==> config.mk <==
export PLATFORM = ihp-sg13g2
export DESIGN_NAME = alu_sequencer
export DESIGN_NICKNAME = d
export VERILOG_FILES = /design/src/rtl/alu_sequencer.sv
export SDC_FILE = /design/constraint.sdc
export NUM_CORES = 1
export LEC_CHECK = 0
export ABC_AREA = 1
export BUFFER_PORTS_ARGS = -buffer_cell sg13g2_buf_2
export CORE_MARGIN = 22
export CORE_UTILIZATION = 52
export CTS_BUF_LIST = sg13g2_buf_8
export CTS_CLUSTER_SIZE = 8
export DETAILED_ROUTE_END_ITERATION = 7
export PLACE_DENSITY = 0.85
export SYNTH_ARGS = -nofsm -noshare
export SYNTH_HDL_FRONTEND = slang
export SYNTH_SLANG_ARGS = --single-unit
export TNS_END_PERCENT = 30
==> constraint.sdc <==
create_clock -name clk -period 1.3 [get_ports clk]
set_clock_uncertainty 0.15 [all_clocks]
set_input_delay 0.13 -clock clk [delete_from_list [all_inputs] [get_ports clk]]
set_output_delay 0.13 -clock clk [all_outputs]
set_load 0.02 [all_outputs]
==> src/rtl/alu_sequencer.sv <==
// Sequencer for the 8-bit combinational ALU. It accepts requests over valid/ready and runs them as one or two ALU passes.
// It owns the architectural carry flag and returns results over a valid/ready response channel.
module alu_sequencer (
   input  logic        clk,
   input  logic        rst_n,
   input  logic        req_valid,
   output logic        req_ready,
   input  logic [3:0]  req_op,
   input  logic        req_wide,
   input  logic [15:0] req_a,
   input  logic [15:0] req_b,
   output logic        rsp_valid,
   input  logic        rsp_ready,
   output logic [15:0] rsp_y,
   output logic        rsp_c,
   output logic        rsp_z,
   output logic        rsp_err,
   output logic        c_flag,
   output logic [7:0]  alu_d0,
   output logic [7:0]  alu_d1,
   output logic [3:0]  alu_op,
   output logic        alu_c_in,
   input  logic [7:0]  alu_y,
   input  logic        alu_c_out
);

   localparam logic [3:0] OP_ADD = 4'h0;
   localparam logic [3:0] OP_SUB = 4'h1;
   localparam logic [3:0] OP_ADC = 4'h2;
   localparam logic [3:0] OP_SBC = 4'h3;
   localparam logic [3:0] OP_RRC = 4'hD;

   typedef enum logic [1:0] {IDLE, EXEC0, EXEC1, RESP} state_t;

   state_t      state, next_state;
   logic [3:0]  op_q;
   logic        wide_q;
   logic [15:0] a_q, b_q;
   logic [7:0]  y_first;

   logic        req_fire, req_illegal, carry_op_q;
   logic [7:0]  p0_d0, p0_d1, p1_d0, p1_d1;
   logic        p0_cin, p1_cin;
   logic [3:0]  p1_op;
   logic [15:0] fin_y;
   logic        fin_c;

   always_ff @(posedge clk) begin
      if (!rst_n) state <= IDLE;
      else        state <= next_state;
   end

   always_comb begin
      next_state  = state;
      req_ready   = rst_n && (state == IDLE);
      req_fire    = req_valid && req_ready;
      req_illegal = (req_op >= 4'hE) || (req_wide && (req_op >= 4'h8) && (req_op <= 4'hC));
      carry_op_q  = (op_q <= OP_SBC) || (op_q == OP_RRC);

      case (state)
         IDLE:    if (req_fire) next_state = req_illegal ? RESP : EXEC0;
         EXEC0:   next_state = wide_q ? EXEC1 : RESP;
         EXEC1:   next_state = RESP;
         RESP:    if (rsp_ready) next_state = IDLE;
         default: next_state = IDLE;
      endcase

      // Wide RRC rotates right, so the high byte goes first and its carry feeds the low byte.
      p0_d0  = (req_wide && req_op == OP_RRC) ? req_a[15:8] : req_a[7:0];
      p0_d1  = (req_wide && req_op == OP_RRC) ? req_b[15:8] : req_b[7:0];
      p0_cin = (req_op inside {OP_ADC, OP_SBC, OP_RRC}) ? c_flag : 1'b0;

      p1_op  = op_q;
      if (op_q == OP_ADD) p1_op = OP_ADC;
      if (op_q == OP_SUB) p1_op = OP_SBC;
      p1_d0  = (op_q == OP_RRC) ? a_q[7:0] : a_q[15:8];
      p1_d1  = (op_q == OP_RRC) ? b_q[7:0] : b_q[15:8];
      p1_cin = carry_op_q ? alu_c_out : 1'b0;

      if (state == EXEC1)
         fin_y = (op_q == OP_RRC) ? {y_first, alu_y} : {alu_y, y_first};
      else
         fin_y = {8'h00, alu_y};
      fin_c = carry_op_q ? alu_c_out : c_flag;
   end

   always_ff @(posedge clk) begin
      if (!rst_n) begin
         op_q      <= 4'h0;
         wide_q    <= 1'b0;
         a_q       <= 16'h0;
         b_q       <= 16'h0;
         y_first   <= 8'h0;
         c_flag    <= 1'b0;
         rsp_valid <= 1'b0;
         rsp_y     <= 16'h0;
         rsp_c     <= 1'b0;
         rsp_z     <= 1'b0;
         rsp_err   <= 1'b0;
         alu_d0    <= 8'h0;
         alu_d1    <= 8'h0;
         alu_op    <= 4'h0;
         alu_c_in  <= 1'b0;
      end else begin
         case (state)
            IDLE: begin
               if (req_fire) begin
                  op_q   <= req_op;
                  wide_q <= req_wide;
                  a_q    <= req_a;
                  b_q    <= req_b;
                  if (req_illegal) begin
                     rsp_valid <= 1'b1;
                     rsp_err   <= 1'b1;
                     rsp_y     <= 16'h0;
                     rsp_z     <= 1'b1;
                     rsp_c     <= c_flag;
                  end else begin
                     alu_op   <= req_op;
                     alu_d0   <= p0_d0;
                     alu_d1   <= p0_d1;
                     alu_c_in <= p0_cin;
                  end
               end
            end
            EXEC0, EXEC1: begin
               if (state == EXEC0 && wide_q) begin
                  y_first  <= alu_y;
                  alu_op   <= p1_op;
                  alu_d0   <= p1_d0;
                  alu_d1   <= p1_d1;
                  alu_c_in <= p1_cin;
               end else begin
                  alu_op    <= 4'h0;
                  alu_d0    <= 8'h0;
                  alu_d1    <= 8'h0;
                  alu_c_in  <= 1'b0;
                  rsp_valid <= 1'b1;
                  rsp_err   <= 1'b0;
                  rsp_y     <= fin_y;
                  rsp_z     <= (fin_y == 16'h0);
                  rsp_c     <= fin_c;
                  c_flag    <= fin_c;
               end
            end
            RESP: begin
               if (rsp_ready) rsp_valid <= 1'b0;
            end
            default: ;
         endcase
      end
   end

endmodule

==> results of run 1 <==
power by group:
group	internal [µW]	switching (µW)
registers	4290	166
clock network	968	707
logic	962	1150
cell type report:
class | count | area (µm²) | area share
repair buffers | 253 | 2730 | 0.222
clock buffers | 17 | 401 | 0.0327
flip-flops and latches | 89 | 4370 | 0.356
clock inverters | 7 | 38.1 | 0.00310
inverters | 67 | 401 | 0.0327
tie cells | 89 | 646 | 0.0526
multi-input cells | 408 | 3690 | 0.301
final timing paths:
check                                            from                endpoint  slack (ns)  cells after the start
worst max-delay path            state[0]$_SDFFE_PN0P_  alu_d0[6]$_SDFFE_PN0P_       -0.03                     12
worst min-delay path                        req_op[1]    op_q[1]$_SDFFE_PN0P_        0.04                      4
worst max register to register  state[0]$_SDFFE_PN0P_  alu_d0[6]$_SDFFE_PN0P_       -0.03                     12
worst min register to register    b_q[5]$_SDFFE_PN0P_     b_q[5]$_SDFFE_PN0P_        0.15                      2
cells in the final DEF, fill, tap and decap left out:
cell           Yosys  routed
buf_2             12     112
tiehi              1      89
nand3_1           87      87
nand2_1          104      87
dfrbpq_1          89      83
buf_1             22      79
o21ai_1           70      70
inv_1             63      64
a21oi_1           53      48
dlygate4sd3_1      0      42
nand2b_1          34      34
buf_8              1      28
nand2_2            6      23
nor2b_2            0      13
nor2_2             7      12
nor2b_1           21       8
inv_2              2       7
nor2_1            12       7
buf_4              3       7
dfrbpq_2           0       6
nor3_1             5       5
a21oi_2            0       5
a22oi_1            4       4
nand4_1            2       2
inv_4              2       2
buf_16             0       2
or2_1              1       1
a221oi_1           1       1
inv_8              0       1
a21o_1             1       1
per-layer routing:
metal,GRT usage,part of all wire,vias up
Metal5,0,0.0016,-
Metal2,0.266,0.55,2357
Metal1,-,-,2599
Metal3,0.128,0.37,261
Metal4,0.00281,0.070,6
registers in the layout (all words and copies together) (netlist names):
signal     flops
c_flag         1
a_q           16
alu_d0         8
rsp_y         16
alu_d1         8
state          2
rsp_err        1
op_q           4
rsp_valid      1
alu_op         4
b_q           16
wide_q         1
y_first        8
alu_c_in       1
rsp_c          1
rsp_z          1
cell families (layout without fill, tap and decap cells):
family                 Yosys count  in the layout  share of synthesized area
AO/OA/AOI/OAI                  129            129                      0.138
AND/OR/NAND/NOR                279            279                      0.272
other                            1             89                   0.000842
buffers and inverters          105            344                     0.0830
flip-flops                      89             89                      0.506
through the flow:
step,setup slack (ns),power (µW),cell area (µm²),instances
floorplan,0.00588,5440,9260,691
global placement,0.00602,6110,10600,848
detailed placement,-0.100,6170,10600,848
CTS,-0.0150,7990,11900,918
global route,-0.0838,8560,12300,930
finish,-0.0338,8250,12300,930
worst max-delay path: stages, from the launching register on:
cell and delay (ns):
dfrbpq_2 0.20, nor2_2 0.09, inv_2 0.05, nor2_2 0.06, nand2_2 0.07, nand2_2 0.06, nand2_2 0.05, nor2_2 0.08
buf_8 0.11, inv_8 0.04, buf_8 0.08, nor2b_1 0.08, a21oi_1 0.08
what timing repair did:
| item | in CTS | in global routing |
|---|---|---|
| hold buffers | 42 | 0 |
| pin swaps | 3 | 32 |
| setup endpoints to repair | 30 | 66 |
| resized for setup | 19 | 70 |
| hold endpoints to repair | 44 | 0 |
| setup buffers | 4 | 15 |
==> flow_summary.ini, run 1 <==
[run_status]
status = finished with violations
violations = max-fanout violations, negative setup slack

[detailed_routing]
route.metal3.wl_um = 8100
drc_errors = 0
wl_metal2_um = 12000
wl_um = 21600
viasPerCell = 5.62
wl_metal4_um = 1510
drt-initial-drc-count = 387
post_drt_wl_per_cell_um = 23.3
via_count = 5223
dr.pass1.iters = 4
final_antenna_net_count = 0

[clock_network]
clkSinkCount = 89
clock-root-buffer = buf_8
path_clk_slew_ns = 0.03
cts-buffers-inserted = 17
cts_htree_levels = 4
clock_latency_ns = 0.23
cts_tree = built
clk_path_buf_depth = 2

[timing]
tightest_slew_ns = 0.209
setup_violations = 4
timing.fmax_mhz = 750
rsz0062_at_grt = true
finalCritPeriodShare = 1.03
final.setup.tns_ns = -0.0558
final-hold-violation-count = 0
max_slew_margin = 0.917
worst_slack_ns = -0.0338
fin_hold_ws_ns = 0.0422
drv_fanout = 1
finalMaxSlewViolations = 0
period_minus_slack_ns = 1.33

[critical_path]
arrival_ns = 1.29
critical_path.max_fanout = 5
cp.required_ns = 1.26
cp-start-kind = register
path_class = reg -> reg
endpoint_kind = register

[place]
globalplace.congestion = 0.521
portBuffers = 92
post-dp-hpwl_um = 15700

[synthesis]
yosys.cell_count.top_type = nand2_1
synth_common_cells = nand2_1, dfrbpq_1, nand3_1
synth_top_cell_by_area = dfrbpq_1
synth_cell_types = 24
ys_warn_count = 1
synthTopCellsByArea = dfrbpq_1, nand3_1, nand2_1
ys_ff_latch = 89
avgSynthCellArea_um2 = 14.3
ys_seq_area_frac = 0.506
syn_area_um2 = 8620
yosys.area.top_type_share = 0.506
ys.flop_type = dfrbpq_1
syn_inst = 603

[global_routing]
grt_pass1_vias = 5054
grt_pass1_wl_um = 32000
grt_max_degree = 17
antenna_found_initial = 0
grtUsageTotal = 0.0949
grt_overflow_total = 0

[die]
dieWidth_um = 173
ios = 93
die_h_um = 173
die_area_um2 = 29800
n_tap_cell = 0
rows = 33
core_area_um2 = 16000
initial_core_util = 0.537

[power_and_ir_drop]
power_leakage_uw = 0.338
powerDensity_nw_per_um2 = 672
peakVddDrop_uv = 14000

[finish]
n_antenna_cell = 0
utilization = 0.765
area_growth_pct = 42.4
drive_above_1_share = 0.234
fillers = 661
nNetsFinal = 975

[min_path]
min-delay-path-class = in -> reg

[flow_run]
cap_violations = 0
No activity file was read; power rests on OpenSTA's default activity.
==> inputs of run 2 (changes only) <==
--- a/config.mk
+++ b/config.mk
@@ -7,6 +7,7 @@
 export LEC_CHECK = 0
 export ABC_AREA = 1
 export BUFFER_PORTS_ARGS = -buffer_cell sg13g2_buf_2
+export CORE_ASPECT_RATIO = 0.7
 export CORE_MARGIN = 22
 export CORE_UTILIZATION = 52
 export CTS_BUF_LIST = sg13g2_buf_8
==> flow_summary.ini, run 2 (synthesized netlist as in run 1, its figures left out) <==
[detailed_routing]
viasPerCell = 5.59
drt-initial-drc-count = 524
via_count = 5281
wl_um = 23200
post_drt_wl_per_cell_um = 24.6
final_antenna_net_count = 0
dr.pass1.iters = 4
drc_errors = 0

[die]
initial_core_util = 0.530
die_area_um2 = 30000
dieWidth_um = 198
rows = 28
die_h_um = 152
ios = 93
core_area_um2 = 16300
n_tap_cell = 0

[finish]
utilization = 0.765
nNetsFinal = 990
drive_above_1_share = 0.233
final_cell_mix = buf_2, nand2_1, tiehi
area_growth_pct = 44.4
final_common_cell = buf_2
largestRegisters = a_q x16, b_q x16, rsp_y x16
n_antenna_cell = 0

[global_routing]
grtUsageTotal = 0.0981
grt_pass1_vias = 5188
grt_pass1_wl_um = 34200
grt_overflow_total = 0
antenna_found_initial = 0
grt_max_degree = 17

[timing]
finalCritPeriodShare = 1.05
period_minus_slack_ns = 1.36
timing.fmax_mhz = 733
final-hold-violation-count = 0
rsz0062_at_grt = true
tightest_slew_ns = 0.241
drv_fanout = 1
worst_slack_ns = -0.0639
setup_violations = 23
finalMaxSlewViolations = 0
max_slew_margin = 0.904

[clock_network]
clock_latency_ns = 0.23
cts_htree_levels = 4
path_clk_slew_ns = 0.03
clkSinkCount = 89
clock-root-buffer = buf_8
clk_path_buf_depth = 2
cts_tree = built
cts-buffers-inserted = 17

[power_and_ir_drop]
powerDensity_nw_per_um2 = 671
power_leakage_uw = 0.340
peakVddDrop_uv = 20800
total_power_uw = 8350

[flow_run]
cap_violations = 0

[critical_path]
arrival_ns = 1.31
path_class = reg -> reg
r2r_cells = 8
crit_buf_inv = 3
cpMaxStageDelayCell = dfrbpq_2
reg2reg_from = state[1]$_SDFFE_PN0P_
cp.required_ns = 1.24
critPathTopFamily = simple AND/OR/NAND/NOR gates
worstSetupStartpoint = state[1]$_SDFFE_PN0P_
r2r_end = rsp_y[3]$_SDFFE_PN0P_
cp-endpoint = rsp_y[3]$_SDFFE_PN0P_
crit_cells = 8
cp-start-kind = register
crit_chain = buf_8 > nand2_2 > inv_2 > nand2_2 > nand2_1 > buf_1 > nand3_1 > a21oi_1
endpoint_kind = register
crit_top_cell = nand2_2
critical_path.max_fanout = 8
reg2reg_slack_ns = -0.06
slowest_delay_ns = 0.20

[run_status]
violations = max-fanout violations, negative setup slack
status = finished with violations

[place]
globalplace.congestion = 0.524
post-dp-hpwl_um = 16700
portBuffers = 92

[min_path]
min-delay-path-class = in -> reg
## run 2: final cells by class
cell class                 instances  area, µm²
tie                               89        646
sequential                        89       4370
clock inverter                     7       38.1
fill                             670       3810
clock buffer                      17        401
inverter                          67        392
timing repair buffer             268       2950
multi-input combinational        408       3650
## run 2: where the power goes
group | switching, µW | total [µW] | internal [µW]
Clock | 715 | 1680 | 968
Combinational | 1190 | 2200 | 1000
Sequential | 172 | 4460 | 4290
Total | 2080 | 8350 | 6260
## run 2: worst min path at each step
| stage | to | slack [ns] | startpoint | depth (start not counted) |
|---|---|---|---|---|
| final | alu_op[1]$_SDFFE_PN0P_ | 0.03 | req_op[1] | 3 |
| after floorplan | state[1]$_SDFFE_PN0P_ | 0.07 | rsp_ready | 1 |
| after global routing | alu_op[1]$_SDFFE_PN0P_ | 0.005 | req_op[1] | 3 |
| after global placement | rsp_err$_SDFFE_PN0P_ | 0.13 | rsp_err$_SDFFE_PN0P_ | 2 |
| after detailed placement | rsp_err$_SDFFE_PN0P_ | 0.13 | rsp_err$_SDFFE_PN0P_ | 2 |
| after CTS | alu_op[1]$_SDFFE_PN0P_ | 0.006 | req_op[1] | 3 |
## run 2: per-layer routing
layer	wire length, µm	share of wire	track usage	up-vias
Metal5	12	0.00052	0	-
Metal2	11800	0.51	0.241	2386
Metal1	-	-	-	2640
Metal3	10000	0.43	0.158	253
Metal4	1460	0.063	0.00293	2
## run 2: stage by stage
step	instances	worst slack, ns	instance area [µm²]	setup TNS (ns)	hold WS, ns
4_1_cts	934	-0.00190	12100	-0.00365	0.00631
2_1_floorplan	691	0.00588	9260	0	0.0667
3_3_place_gp	856	-0.0461	10800	-0.0715	0.132
5_1_grt	945	-0.117	12400	-2.27	0.00538
3_5_place_dp	856	-0.0684	10800	-0.556	0.134
6_report	945	-0.0639	12400	-0.521	0.0274
## run 2: what timing repair did
item | CTS | global route
endpoints found under the setup margin | 29 | 58
hold buffers | 43 | 0
pin swaps | 12 | 13
endpoints found under the hold margin | 44 | 0
setup buffers | 11 | 11
gates resized for setup | 30 | 49
## run 2: worst register-to-register path, stage by stage (launching register included)
cell and delay (ns):
dfrbpq_2 0.20, buf_8 0.08, nand2_2 0.08, inv_2 0.11, nand2_2 0.17, nand2_1 0.10
buf_1 0.10, nand3_1 0.12, a21oi_1 0.11
==> inputs of run 3 (changes only) <==
--- a/config.mk
+++ b/config.mk
@@ -14,6 +14,7 @@
 export CTS_CLUSTER_SIZE = 8
 export DETAILED_ROUTE_END_ITERATION = 7
 export PLACE_DENSITY = 0.85
+export SETUP_SLACK_MARGIN = 0.1
 export SYNTH_ARGS = -nofsm -noshare
 export SYNTH_HDL_FRONTEND = slang
 export SYNTH_SLANG_ARGS = --single-unit
==> flow_summary.ini, run 3 (synthesized netlist as in run 1, its figures left out) <==
[clock_network]
cts_htree_levels = 4
cts_tree = built
clock_latency_ns = 0.24
clkSinkCount = 89
clock-root-buffer = buf_8
cts-buffers-inserted = 17
clk_path_buf_depth = 2
path_clk_slew_ns = 0.03

[timing]
tightest_slew_ns = 0.214
final.setup.tns_ns = -0.506
timing.fmax_mhz = 694
period_minus_slack_ns = 1.44
setup_violations = 12
finalMaxSlewViolations = 0
drv_fanout = 1
final-hold-violation-count = 0
rsz0062_at_grt = true
finalCritPeriodShare = 1.11
max_slew_margin = 0.915
worst_slack_ns = -0.140

[global_routing]
grtUsageTotal = 0.106
grt_pass1_wl_um = 36300
grt_overflow_total = 0
antenna_found_initial = 0
grt_pass1_vias = 5418
grt_max_degree = 17

[detailed_routing]
viasPerCell = 5.90
drt-initial-drc-count = 560
final_antenna_net_count = 0
wl_um = 25600
drc_errors = 0
dr.pass1.iters = 5
post_drt_wl_per_cell_um = 26.6
via_count = 5684

[die]
initial_core_util = 0.530
core_area_um2 = 16300
n_tap_cell = 0
ios = 93
die_area_um2 = 30000
die_h_um = 152
rows = 28
dieWidth_um = 198

[power_and_ir_drop]
power_frac_clock = 0.196
p_switching_uw = 2270
sw_frac_of_total = 0.258
combPwrFrac = 0.297
power_leakage_uw = 0.333
powerDensity_nw_per_um2 = 680
internal_power_uw = 6530
peakVddDrop_uv = 14000
pwr-share-seq = 0.507

[place]
portBuffers = 92
globalplace.congestion = 0.513
place_ws_ns = -0.0428
placed_area_um2 = 10800
dpl.cell_count = 853
post-dp-hpwl_um = 16000

[critical_path]
critical_path.max_fanout = 5
arrival_ns = 1.40
cp.required_ns = 1.26
path_class = reg -> reg
r2r_cells = 12
endpoint_kind = register
cp-start-kind = register

[finish]
fillers = 583
largestRegisters = a_q x16, b_q x16, rsp_y x16
final_cells = 964
utilization = 0.796
multi_input_area_um2 = 3740
n_antenna_cell = 0
nNetsFinal = 1009
drive_above_1_share = 0.253
regArea_um2 = 4370
final_common_cell = buf_2
area_growth_pct = 50.1
final_cell_mix = buf_2, buf_1, tiehi
stdcell_area_um2 = 12900

[flow_run]
cap_violations = 0

[run_status]
violations = max-fanout violations, negative setup slack
status = finished with violations

[min_path]
min-delay-path-class = in -> reg
holdPathStages = 3
-- run 3: changes by cell type in the layout (fill, tap and decap cells not counted), sizes merged --
cell         before  now
dlygate4sd3      43   45
buf             242  259
-- run 3: per-layer routing --
layer / routed length [µm] / GRT usage / share of wire
Metal5: 83 / 0 / 0.0032
Metal3: 10500 / 0.162 / 0.41
Metal2: 12600 / 0.262 / 0.49
Metal4: 2460 / 0.00997 / 0.096
-- run 3: power by group through the flow --
| stage | clock (µW) | sequential, µW | combinational [µW] |
|---|---|---|---|
| after floorplan | 0 | 4590 | 919 |
| after global placement | 0 | 4460 | 1770 |
| after detailed placement | 0 | 4480 | 1830 |
| after CTS | 1720 | 4440 | 2220 |
| after global routing | 1840 | 4490 | 2760 |
| final | 1730 | 4460 | 2610 |
-- run 3: timing repair --
item	4_1_cts	5_1_grt
gates resized for setup	55	58
endpoints found under the setup margin	77	74
setup buffers	30	12
endpoints found under the hold margin	47	0
hold buffers	45	0
pin swaps	21	42
-- run 3: worst paths after layout --
check,start,endpoint,slack [ns]
setup / recovery,state[1]$_SDFFE_PN0P_,rsp_z$_SDFFE_PN0P_,-0.14
hold / removal,req_op[0],alu_op[0]$_SDFFE_PN0P_,0.04
setup reg to reg,state[1]$_SDFFE_PN0P_,rsp_z$_SDFFE_PN0P_,-0.14
hold reg to reg,a_q[6]$_SDFFE_PN0P_,a_q[6]$_SDFFE_PN0P_,0.14
-- run 3: layout make-up --
class                           count  share of cell area
Timing Repair Buffer              287               0.257
Clock inverter                      7             0.00295
Tie cell                           89              0.0499
Inverter                           67              0.0323
Clock buffer                       17              0.0310
Sequential cell                    89               0.338
Multi-Input combinational cell    408               0.289
-- run 3: worst max-delay path, cell delays in order, from the launching register on --
cell      delay (ns)
dfrbpq_2        0.21
nand2_2         0.12
buf_2           0.12
inv_4           0.04
buf_1           0.09
nand3_1         0.13
nand2_1         0.07
nand2_1         0.08
nor2_1          0.07
nand2_1         0.06
nor2_1          0.07
nor2b_1         0.05
nor2b_1         0.05
-- run 3: per-stage QoR --
step	power, µW	hold slack (ns)
after floorplan	5510	0.0667
after global placement	6230	0.130
after detailed placement	6300	0.135
after CTS	8390	0.0146
after global routing	9080	0.0392
final	8800	0.0366
